==> src/rtl/shift_reg_ctrl.sv <==
// -----------------------------------------------------------------------------
// shift_reg_ctrl
//   Sequencer that serializes a parallel word onto the d/en pins of an
//   MSB-bit shift register, one bit per clock. A word is taken over a
//   valid/ready handshake, shifted out while honouring pause (freeze) and
//   abort (cancel), and a one-cycle done pulse marks each completed frame.
//
//   Optional build macro: SHIFT_REG_CTRL_PARITY_EN
//     When defined, one extra shift cycle carries the even-parity bit
//     (XOR of the captured word) after the MSB data bits.
//
// Parameters
//   MSB        frame width in bits (2..32)
//   LSB_FIRST  0: word bit MSB-1 goes out first; 1: bit 0 goes out first
//   CNT_W      width of frame_count
//
// Ports
//   clk          system clock, rising edge
//   reset        asynchronous active-high reset
//   load_valid   requester offers load_data
//   load_data    word to serialize
//   load_ready   controller accepts a word this cycle (IDLE decode)
//   pause        level; freezes shifting while high
//   abort        cancels the frame in progress
//   sr_d, sr_en  serial data / enable to the downstream shift register
//   busy         frame in progress (SHIFT or DONE)
//   done         one-cycle pulse after the last bit of a frame
//   frame_count  completed frames, wraps modulo 2^CNT_W
// -----------------------------------------------------------------------------
module shift_reg_ctrl #(
   parameter int MSB       = 8,
   parameter int LSB_FIRST = 0,
   parameter int CNT_W     = 8
) (
   input  logic             clk,
   input  logic             reset,
   input  logic             load_valid,
   input  logic [MSB-1:0]   load_data,
   output logic             load_ready,
   input  logic             pause,
   input  logic             abort,
   output logic             sr_d,
   output logic             sr_en,
   output logic             busy,
   output logic             done,
   output logic [CNT_W-1:0] frame_count
);

`ifdef SHIFT_REG_CTRL_PARITY_EN
   localparam int NBITS = MSB + 1;
`else
   localparam int NBITS = MSB;
`endif
   localparam int            BW       = $clog2(NBITS + 1);
   localparam logic [BW-1:0] LAST_IDX = BW'(NBITS - 1);

   typedef enum logic [1:0] {
      IDLE  = 2'd0,
      SHIFT = 2'd1,
      DONE  = 2'd2
   } state_t;

   state_t           state, state_nxt;
   logic [MSB-1:0]   hold, hold_nxt;
   logic [BW-1:0]    bit_cnt, bit_cnt_nxt;
   logic             sr_d_nxt, sr_en_nxt, busy_nxt, done_nxt;
   logic [CNT_W-1:0] frame_count_nxt;

   // Serial bit number idx of word w in transmit order. A one-hot mask is
   // used instead of a variable index so the select works for any MSB.
   function automatic logic bit_at(input logic [MSB-1:0] w, input logic [BW-1:0] idx);
      logic [MSB-1:0] mask;
      logic           b;
      if (LSB_FIRST != 0) mask = MSB'(1) << idx;
      else                mask = {1'b1, {(MSB-1){1'b0}}} >> idx;
      b = |(w & mask);
`ifdef SHIFT_REG_CTRL_PARITY_EN
      if (idx == BW'(MSB)) b = ^w;
`endif
      return b;
   endfunction

   assign load_ready = (state == IDLE);

   // bit_cnt is the index of the bit currently presented on sr_d; it
   // advances on every edge where sr_en is high, because that is the edge
   // on which the downstream register captures the bit.
   always_comb begin
      state_nxt       = state;
      hold_nxt        = hold;
      bit_cnt_nxt     = bit_cnt;
      sr_d_nxt        = sr_d;
      sr_en_nxt       = 1'b0;
      done_nxt        = 1'b0;
      frame_count_nxt = frame_count;
      case (state)
         IDLE: begin
            if (load_valid) begin
               hold_nxt    = load_data;
               bit_cnt_nxt = '0;
               sr_en_nxt   = 1'b1;
               sr_d_nxt    = bit_at(load_data, '0);
               state_nxt   = SHIFT;
            end
         end
         SHIFT: begin
            if (abort) begin
               state_nxt = IDLE;
            end else if (sr_en) begin
               bit_cnt_nxt = bit_cnt + BW'(1);
               if (bit_cnt == LAST_IDX) begin
                  state_nxt       = DONE;
                  done_nxt        = 1'b1;
                  frame_count_nxt = frame_count + CNT_W'(1);
               end else if (!pause) begin
                  sr_en_nxt = 1'b1;
                  sr_d_nxt  = bit_at(hold, bit_cnt + BW'(1));
               end
            end else if (!pause) begin
               // resume with the bit that was pending when pause took hold
               sr_en_nxt = 1'b1;
               sr_d_nxt  = bit_at(hold, bit_cnt);
            end
         end
         DONE: begin
            state_nxt = IDLE;
         end
         default: begin
            state_nxt = IDLE;
         end
      endcase
      busy_nxt = (state_nxt != IDLE);
   end

   always_ff @(posedge clk or posedge reset) begin
      if (reset) begin
         state       <= IDLE;
         hold        <= '0;
         bit_cnt     <= '0;
         sr_d        <= 1'b0;
         sr_en       <= 1'b0;
         busy        <= 1'b0;
         done        <= 1'b0;
         frame_count <= '0;
      end else begin
         state       <= state_nxt;
         hold        <= hold_nxt;
         bit_cnt     <= bit_cnt_nxt;
         sr_d        <= sr_d_nxt;
         sr_en       <= sr_en_nxt;
         busy        <= busy_nxt;
         done        <= done_nxt;
         frame_count <= frame_count_nxt;
      end
   end

endmodule
==> config.mk <==
export PLATFORM = ihp-sg13g2
export DESIGN_NAME = shift_reg_ctrl
export DESIGN_NICKNAME = d
export VERILOG_FILES = /design/src/rtl/shift_reg_ctrl.sv
export SDC_FILE = /design/constraint.sdc
export NUM_CORES = 1
export LEC_CHECK = 0
export ABC_AREA = 1
export BUFFER_PORTS_ARGS = -buffer_cell sg13g2_buf_2
export CAP_MARGIN = 5
export CORE_MARGIN = 20
export CORE_UTILIZATION = 49
export DETAILED_ROUTE_END_ITERATION = 10
export PLACE_DENSITY = 0.88
export SYNTH_ARGS = -nofsm -noshare
export SYNTH_HDL_FRONTEND = slang
export SYNTH_SLANG_ARGS = --single-unit
==> constraint.sdc <==
create_clock -name clk -period 1 [get_ports clk]
set_input_delay 0.05 -clock clk [delete_from_list [all_inputs] [get_ports clk]]
set_output_delay 0.05 -clock clk [all_outputs]
set_load 0.05 [all_outputs]
==> impl_metrics.yaml, run 1 <==
clocking:
  clockBufferDepth: 2
  h-tree-depth: 2
  clock_latency_ns: 0.22
  cts_tree: "done"
  clkSinkCount: 25
  path_clk_slew_ns: 0.08
  cts_root_buf: "buf_2"
  numCtsBuffers: 5
logic_synthesis:
  syn_nets: 143
  synth.top_cell.area_share_pct: 55.5
  synthesis.area_um2: 2210
  yosys.area.top_type: "dfrbpq_1"
  synth_comb_area_leader: "simple AND/OR/NAND/NOR gates"
  synth-seq-area-share_pct: 55.5
  synth-compound-area-share_pct: 3.70
  synth-simple-area-share_pct: 26.0
  avgSynthCellArea_um2: 17.0
  yosys-top-cells-area: "dfrbpq_1 (56%), nand3_1 (7.0%), mux2_1 (6.6%), nand2_1 (4.9%), nor2_1 (4.9%)"
  yosysUniqueCellTypes: 20
  yosysWarnings: 1
  synth.area.mux_share_pct: 6.58
  synthCells: 130
  synth_xor_area_share_pct: 3.95
  yosys_register_bits: 25
drt:
  vias: 1182
  drc: 0
  via_per_inst: 5.97
  drt-initial-drc-count: 125
  final_antenna_net_count: 0
  routed_wirelength_um: 4970
  wl_per_cell_um: 25.1
  dr.pass1.iters: 4
sta:
  setup_violations: 9
  rsz0062_at_grt: "yes"
  final_max_slew_viol_count: 0
  maxSlewHeadroom_pct: 91.1
  hold_ws_ns: 0.0216
  fin_crit_sh_pct: 110
  min_period_ns: 1.10
  drv_fanout: 0
  hold_viol: 0
  worst_slew_pin_slew_ns: 0.223
  postLayoutSetupSlackWorst_ns: -0.0982
  fmax_mhz: 911
  fin_skew_ns: 0.00979
setup_path:
  setup.worst_path.start: "bit_cnt[2]$_DFFE_PP0P_"
  path_cells: "inv_4 > nor2_2 > nand2_2 > nor3_2 > inv_2 > nor2_2 > nand4_1 > xnor2_1"
  critical_path_class: "flop to flop"
  crit_buf_inv: 2
  cpMostUsedCell: "nor2_2"
  cp_slowest_cell: "dfrbpq_2"
  r2r_cells: 8
  reg2reg_to: "frame_count[4]$_DFFE_PP0P_"
  worstSetupStartpointType: "flop"
  critPathMaxFanout: 3
  critical_path.reg2reg.startpoint: "bit_cnt[2]$_DFFE_PP0P_"
  critPathMaxStageDelay_ns: 0.23
  crit_required_ns: 1.11
  r2r_slack_ns: -0.1
  endpoint_kind: "flop"
  path_delay_family: "simple AND/OR/NAND/NOR gates"
  cp_data_arrival_time_ns: 1.21
flow_run:
  maxCapViolations: 0
placement:
  hpwlAfterDp_um: 3430
  port-buffer-count: 25
  place_ws_ns: -0.0717
  gp_congestion: 0.524
global_routing:
  grt_pass1_wl_um: 7500
  grt_remaining_overflow: 0
  grt_pass1_vias: 1131
  grt_max_degree: 9
  antenna_found_initial: 0
  track_usage_pct: 6.29
floorplanning:
  floorplan.initialDensity_pct: 51.5
  dieWidth_um: 107
  row_count: 17
  die_h_um: 107
  io_pins: 26
  core_area_um2: 4290
  tap_cells: 0
  dieArea_um2: 11500
min_path:
  worstHoldEndpoint: "hold[5]$_DFFE_PP0P_"
  whs_path_depth: 2
  hp-class: "input port to flop"
  hp-start: "load_data[5]"
finish:
  antenna_cells: 0
  area_delta_synth_final_pct: 30.3
  drive_gt1_share_pct: 30.8
  final_cell_mix: "buf_2 (32), buf_1 (27), dfrbpq_1 (19)"
  final_common_cell: "buf_2"
  fin_util_pct: 67.0
  nets: 210
run_status:
  status: "finished with violations"
  violations: "setup timing"
power:
  powerDensity_nw_per_um2: 866
  p_total_uw: 2490
  ir_drop_v: 0.00731
  leakage_uw: 0.109
==> how the worst max path moves through the flow <==
stage,endpoint,slack (ns),cells past startpoint
global route,frame_count[4]$_DFFE_PP0P_,-0.15,8
floorplan,frame_count[7]$_DFFE_PP0P_,-0.05,7
global placement,frame_count[7]$_DFFE_PP0P_,0.0003,8
finish,frame_count[4]$_DFFE_PP0P_,-0.1,8
detailed placement,sr_d$_DFFE_PP0P_,-0.07,9
CTS,frame_count[2]$_DFFE_PP0P_,-0.04,7
==> sequential cells by signal (all words and copies together) (netlist names) <==
name and cells:
done 1, bit_cnt 4, sr_en 1, busy 1
hold 8, sr_d 1, frame_count 8, state 1
==> worst reg2reg max path: cells and delay by family, from the launching register on <==
kind	cells	stage delay, ns
flops	1	0.23
simple gates	5	0.54
buf+inv	2	0.09
xor+xnor	1	0.13
==> timing repair <==
action	CTS	global route
setup buffers	11	5
hold buffers	0	5
resized for setup	6	11
pin swaps	4	10
setup endpoints to repair	7	14
hold endpoints to repair	0	5
==> cell usage after synthesis <==
cell / instances
dfrbpq_1: 25
nand3_1: 17
nand2_1: 15
nor2_1: 15
inv_1: 14
mux2_1: 8
nor2b_1: 7
a21oi_1: 5
o21ai_1: 4
xnor2_1: 4
and2_1: 2
nand2_2: 2
nand4_1: 2
nor2_2: 2
nor2b_2: 2
xor2_1: 2
buf_1: 1
inv_4: 1
nand3b_1: 1
nor3_2: 1
==> cells by family (layout without fill, tap and decap cells) <==
family                    Yosys count  in the layout
and+or+nand+nor                    66             66
xor gates and xnor gates            6              6
DFF                                25             25
muxes                               8              8
AOI/OAI and AO/OA                   9              9
buffers and inverters              16             84
==> through the flow <==
stage,instance area [um^2],TNS (ns),cells
3_3_place_gp,2580,0,173
6_report,2870,-0.537,198
5_1_grt,2870,-1.25,198
3_5_place_dp,2580,-0.315,173
4_1_cts,2740,-0.168,192
2_1_floorplan,2230,-0.150,130
==> layout make-up <==
type / count / area (um^2)
repair buffers: 61 / 561
clock inverters: 3 / 16.3
flip-flops and latches: 25 / 1240
multi-input cells: 89 / 924
clock buffers: 5 / 45.4
inverters: 15 / 92.5
fillers: 195 / 1410
==> power by group <==
group / internal, uW / total [uW] / switching (uW)
combinational: 238 / 572 / 334
sequential: 1520 / 1590 / 68.7
clock: 110 / 330 / 221
==> metal layers <==
layer | wire length [um] | up-vias | track usage, %
Metal5 | 0 | - | 0
Metal4 | 586 | 0 | 0.744
Metal3 | 1710 | 69 | 7.74
Metal2 | 2670 | 539 | 18.2
Metal1 | - | 574 | -
Power figures use the tool's default switching activity.
==> inputs of run 2 (changes only) <==
- ABC_AREA: 1 -> not set
- PLACE_DENSITY: 0.88 -> 0.87
- REMOVE_ABC_BUFFERS: not set -> 1
==> impl_metrics.yaml, run 2 <==
logic_synthesis:
  yosysUniqueCellTypes: 31
  avgSynthCellArea_um2: 18.8
  yosys.area.top_type: "dfrbpq_1"
  yosys_register_bits: 25
  synth-seq-area-share_pct: 53.9
  synthCells: 121
  synthesis.area_um2: 2270
  yosysMostFrequentCell: "dfrbpq_1"
  synth.top_cell.area_share_pct: 53.9
  yosys-top-cells-area: "dfrbpq_1 (54%), mux2_1 (8.0%), nand3_1 (4.0%), xnor2_1 (3.2%), o21ai_1 (2.8%)"
  synth_common_cells: "dfrbpq_1 (25), mux2_1 (10), nand3_1 (10)"
  yosysWarnings: 1
  ys.flop_type: "dfrbpq_1"
drt:
  dr.pass1.iters: 4
  metal2_length_um: 2520
  top_layer_used: "Metal5"
  drc: 0
  via_per_inst: 5.83
  dr_wl_metal3_um: 1790
  routed_wirelength_um: 4450
  drt-initial-drc-count: 69
  vias: 1090
  wl_per_cell_um: 23.8
  final_antenna_net_count: 0
  dr_wl_metal4_um: 138
sta:
  rsz0062_at_grt: "yes"
  setup_violations: 9
  hold_ws_ns: 0.0351
  fin_crit_sh_pct: 114
  postLayoutSetupSlackWorst_ns: -0.140
  maxSlewHeadroom_pct: 91.5
  fin_skew_ns: 0.00638
  drv_fanout: 0
  worst_slew_pin_slew_ns: 0.213
  min_period_ns: 1.14
  fmax_mhz: 878
  hold_viol: 0
  final_max_slew_viol_count: 0
placement:
  place_ws_ns: -0.178
  placed_area_um2: 2670
  hpwlAfterDp_um: 3340
  gp_congestion: 0.533
  port-buffer-count: 25
setup_path:
  cp_data_arrival_time_ns: 1.23
  r2r_slack_ns: -0.14
  critical_path_class: "flop to flop"
  critPathMaxFanout: 3
  crit_required_ns: 1.09
  endpoint_kind: "flop"
  worstSetupStartpointType: "flop"
floorplanning:
  dieArea_um2: 11700
  row_count: 17
  io_pins: 26
  dieWidth_um: 108
  floorplan.initialDensity_pct: 52.2
  core_area_um2: 4350
  die_h_um: 108
  tap_cells: 0
finish:
  drive_gt1_share_pct: 35.3
  reg_top3: "frame_count (8), hold (8), bit_cnt (4)"
  area_delta_synth_final_pct: 28.7
  final_common_cell: "buf_2"
  final_cell_mix: "buf_2 (41), buf_1 (24), dfrbpq_1 (21)"
  fin_util_pct: 67.2
  antenna_cells: 0
  final_cell_area_um2: 2920
  nets: 199
flow_run:
  maxCapViolations: 0
power:
  powerDensity_nw_per_um2: 786
  ir_drop_v: 0.00405
  leakage_uw: 0.111
global_routing:
  antenna_found_initial: 0
  grt_remaining_overflow: 0
  grt_pass1_wl_um: 6760
  track_usage_pct: 5.14
  grt_pass1_vias: 1077
  grt_max_degree: 9
clocking:
  clkSinkCount: 25
  clock_latency_ns: 0.20
  clockBufferDepth: 2
  cts_tree: "done"
  numCtsBuffers: 5
  h-tree-depth: 2
  path_clk_slew_ns: 0.07
  cts_root_buf: "buf_2"
run_status:
  violations: "setup timing"
  status: "finished with violations"
min_path:
  hp-class: "input port to flop"
[run 2: final cells by class]
type	count	area, um^2
clock inverters	3	16.3
clock buffers	5	45.4
multi-input cells	85	1010
repair buffers	65	602
flip-flops and latches	25	1230
fillers	201	1430
inverters	4	21.8
[run 2: final timing paths]
path                                       startpoint                    endpoint  depth (start not counted)
max                                    done$_DFF_PP0_  frame_count[7]$_DFFE_PP0P_                          6
min                                      load_data[4]         hold[4]$_DFFE_PP0P_                          2
max reg2reg                            done$_DFF_PP0_  frame_count[7]$_DFFE_PP0P_                          6
min reg2reg                frame_count[7]$_DFFE_PP0P_  frame_count[7]$_DFFE_PP0P_                          1
max in group asynchronous                       reset         hold[4]$_DFFE_PP0P_                          5
min in group asynchronous                       reset  frame_count[5]$_DFFE_PP0P_                          2
[run 2: what timing repair did]
item / in CTS / in global routing
pin swaps: 12 / 17
gates resized for setup: 17 / 11
hold buffers: 0 / 1
gates cloned: 0 / 0
setup endpoints to repair: 9 / 20
endpoints found under the hold margin: 0 / 1
setup buffers: 7 / 6
[run 2: critical path, stage by stage, from the launching register on]
cell	delay [ns]
dfrbpq_1	0.19
nand2b_2	0.10
or3_1	0.15
nor4_2	0.13
and3_2	0.19
nand4_1	0.13
xnor2_1	0.13
[run 2: per-layer routing]
metal	GRT usage, %	vias to the layer above
Metal1	-	564
Metal2	13.3	492
Metal3	7.95	32
Metal4	0	2
Metal5	0	-
[run 2: cell families (layout without fill, tap and decap cells)]
kind of cell	count (synthesis)	in the layout	synth area share, %
compound gates	13	13	5.67
xor+xnor	9	9	5.75
buf+inv	11	77	4.63
flops	25	25	53.9
mux	10	10	7.99
simple gates	53	53	22.0
[run 2: per-stage QoR]
stage / power, uW / std cells / TNS (ns)
after global placement: 1910 / 167 / -0.254
after detailed placement: 1930 / 169 / -0.654
final: 2300 / 187 / -0.681
after CTS: 2270 / 181 / -0.434
after floorplan: 1790 / 114 / -8.99
after global routing: 2380 / 187 / -1.39
[run 2: report_power, final]
part / total [uW] / switching [uW] / internal, uW
logic: 454 / 226 / 228
registers: 1530 / 51.6 / 1480
clock network: 316 / 206 / 110
==> inputs of run 3 (changes only) <==
- clock period: 1 -> 0.9 ns (I/O delays scaled with it)
==> impl_metrics.yaml, run 3 (synthesis gave the netlist of run 2 again) <==
finish:
  reg_top3: "frame_count (8), hold (8), bit_cnt (4)"
  drive_gt1_share_pct: 30.6
  final_common_cell: "buf_1"
  antenna_cells: 0
  nets: 205
  fin_util_pct: 68.6
  layout.cells.non_filler: 193
  final_cell_mix: "buf_1 (34), buf_2 (33), dfrbpq_1 (21)"
  final_cell_area_um2: 2980
  area_delta_synth_final_pct: 31.4
clocking:
  h-tree-depth: 2
  path_clk_slew_ns: 0.08
  numCtsBuffers: 5
  cts_tree: "done"
  clockBufferDepth: 2
  clock_latency_ns: 0.21
  clkSinkCount: 25
  cts_root_buf: "buf_2"
power:
  powerDensity_nw_per_um2: 851
  p_comb_share_pct: 19.1
  ir_drop_v: 0.00560
  pwr-share-clk_pct: 14.1
  p_int_uw: 2000
  p_total_uw: 2540
  pwr-share-seq_pct: 66.7
  leakage_uw: 0.104
  p_sw_share_pct: 21.2
  switching_power_uw: 538
drt:
  dr_wl_metal3_um: 1800
  dr_wl_metal4_um: 128
  wl_per_cell_um: 23.9
  final_antenna_net_count: 0
  drc: 0
  metal2_length_um: 2680
  vias: 1072
  via_per_inst: 5.55
  dr.pass1.iters: 4
  routed_wirelength_um: 4610
  drt-initial-drc-count: 42
sta:
  setup_violations: 13
  fin_crit_sh_pct: 126
  fin_skew_ns: 0.0107
  final_max_slew_viol_count: 0
  drv_fanout: 0
  worst_slew_pin_slew_ns: 0.227
  hold_viol: 0
  min_period_ns: 1.13
  rsz0062_at_grt: "yes"
  postLayoutSetupSlackWorst_ns: -0.235
  maxSlewHeadroom_pct: 90.9
  fmax_mhz: 881
  finalSetupTns_ns: -2.04
min_path:
  hp-class: "input port to flop"
setup_path:
  path_cells: "nand2b_2 > or3_1 > nor4_2 > and3_2 > nand4_1 > xnor2_1"
  critPathMaxFanout: 4
  cp_slowest_cell: "dfrbpq_1"
  worstSetupStartpointType: "flop"
  path_delay_family: "simple AND/OR/NAND/NOR gates"
  critPathMaxStageDelay_ns: 0.21
  crit_buf_inv: 0
  crit_required_ns: 1.01
  cp_data_arrival_time_ns: 1.24
  endpoint_kind: "flop"
  critical_path_class: "flop to flop"
placement:
  gp_congestion: 0.533
  hpwlAfterDp_um: 3450
  placed_area_um2: 2710
  numPlacedInstances: 176
  port-buffer-count: 25
flow_run:
  maxCapViolations: 0
global_routing:
  antenna_found_initial: 0
  grt_pass1_wl_um: 7200
  grt_max_degree: 9
  grt_remaining_overflow: 0
  track_usage_pct: 5.53
  grt_pass1_vias: 1109
floorplanning:
  floorplan.initialDensity_pct: 52.2
  dieArea_um2: 11700
  tap_cells: 0
  die_h_um: 108
  core_area_um2: 4350
  row_count: 17
  dieWidth_um: 108
  io_pins: 26
run_status:
  status: "finished with violations"
  violations: "setup timing"
## run 3: cell types whose count changed in the layout (fill, tap and decap cells not counted), moves of 2 or more
cell	previous run	this run
dlygate4sd3_1	1	5
buf_2	41	33
nor2_2	0	3
nor2_1	6	3
nor3_1	0	2
nor3_2	4	2
buf_1	24	34
## run 3: power groups by stage
stage	combinational, uW	sequential, uW	clock [uW]
floorplan	220	1770	0
global placement	429	1710	0
detailed placement	444	1720	0
CTS	460	1690	371
global route	524	1700	418
finish	486	1690	359
## run 3: cell type report
cell class	instances	area [um^2]
Fill cell	218	1360
Clock buffer	5	45.4
Sequential cell	25	1230
Clock inverter	3	16.3
Timing Repair Buffer	71	668
Multi-Input combinational cell	85	1000
Inverter	4	21.8
## run 3: what timing repair did
| action | CTS | global route |
|---|---|---|
| endpoints found under the setup margin | 21 | 24 |
| pin swaps | 9 | 7 |
| hold buffers | 1 | 4 |
| gates resized for setup | 9 | 13 |
| endpoints found under the hold margin | 1 | 4 |
| setup buffers | 4 | 2 |
## run 3: through the flow
stage / hold slack (ns) / setup slack (ns)
after floorplan: 0.158 / -0.661
after global placement: 0.227 / -0.198
after detailed placement: 0.233 / -0.274
after CTS: 0.0158 / -0.218
after global routing: -0.000666 / -0.303
final: 0.0244 / -0.235
## run 3: path summary, 6_finish.rpt
path | startpoint | to | slack (ns) | cells after the start
max in group asynchronous | reset | hold[3]$_DFFE_PP0P_ | 0.45 | 3
min reg2reg | frame_count[7]$_DFFE_PP0P_ | frame_count[7]$_DFFE_PP0P_ | 0.30 | 1
max | done$_DFF_PP0_ | frame_count[7]$_DFFE_PP0P_ | -0.23 | 6
max reg2reg | done$_DFF_PP0_ | frame_count[7]$_DFFE_PP0P_ | -0.23 | 6
min in group asynchronous | reset | bit_cnt[2]$_DFFE_PP0P_ | 0.16 | 2
min | load_data[1] | hold[1]$_DFFE_PP0P_ | 0.02 | 2
## run 3: per-layer routing
metal   part of all wire, %  vias to the layer above  GRT usage [%]
Metal1                    -                      576              -
Metal2                   58                      469           14.5
Metal3                   39                       27           8.34
Metal4                  2.8                        0          0.122
Metal5                    0                        -              0
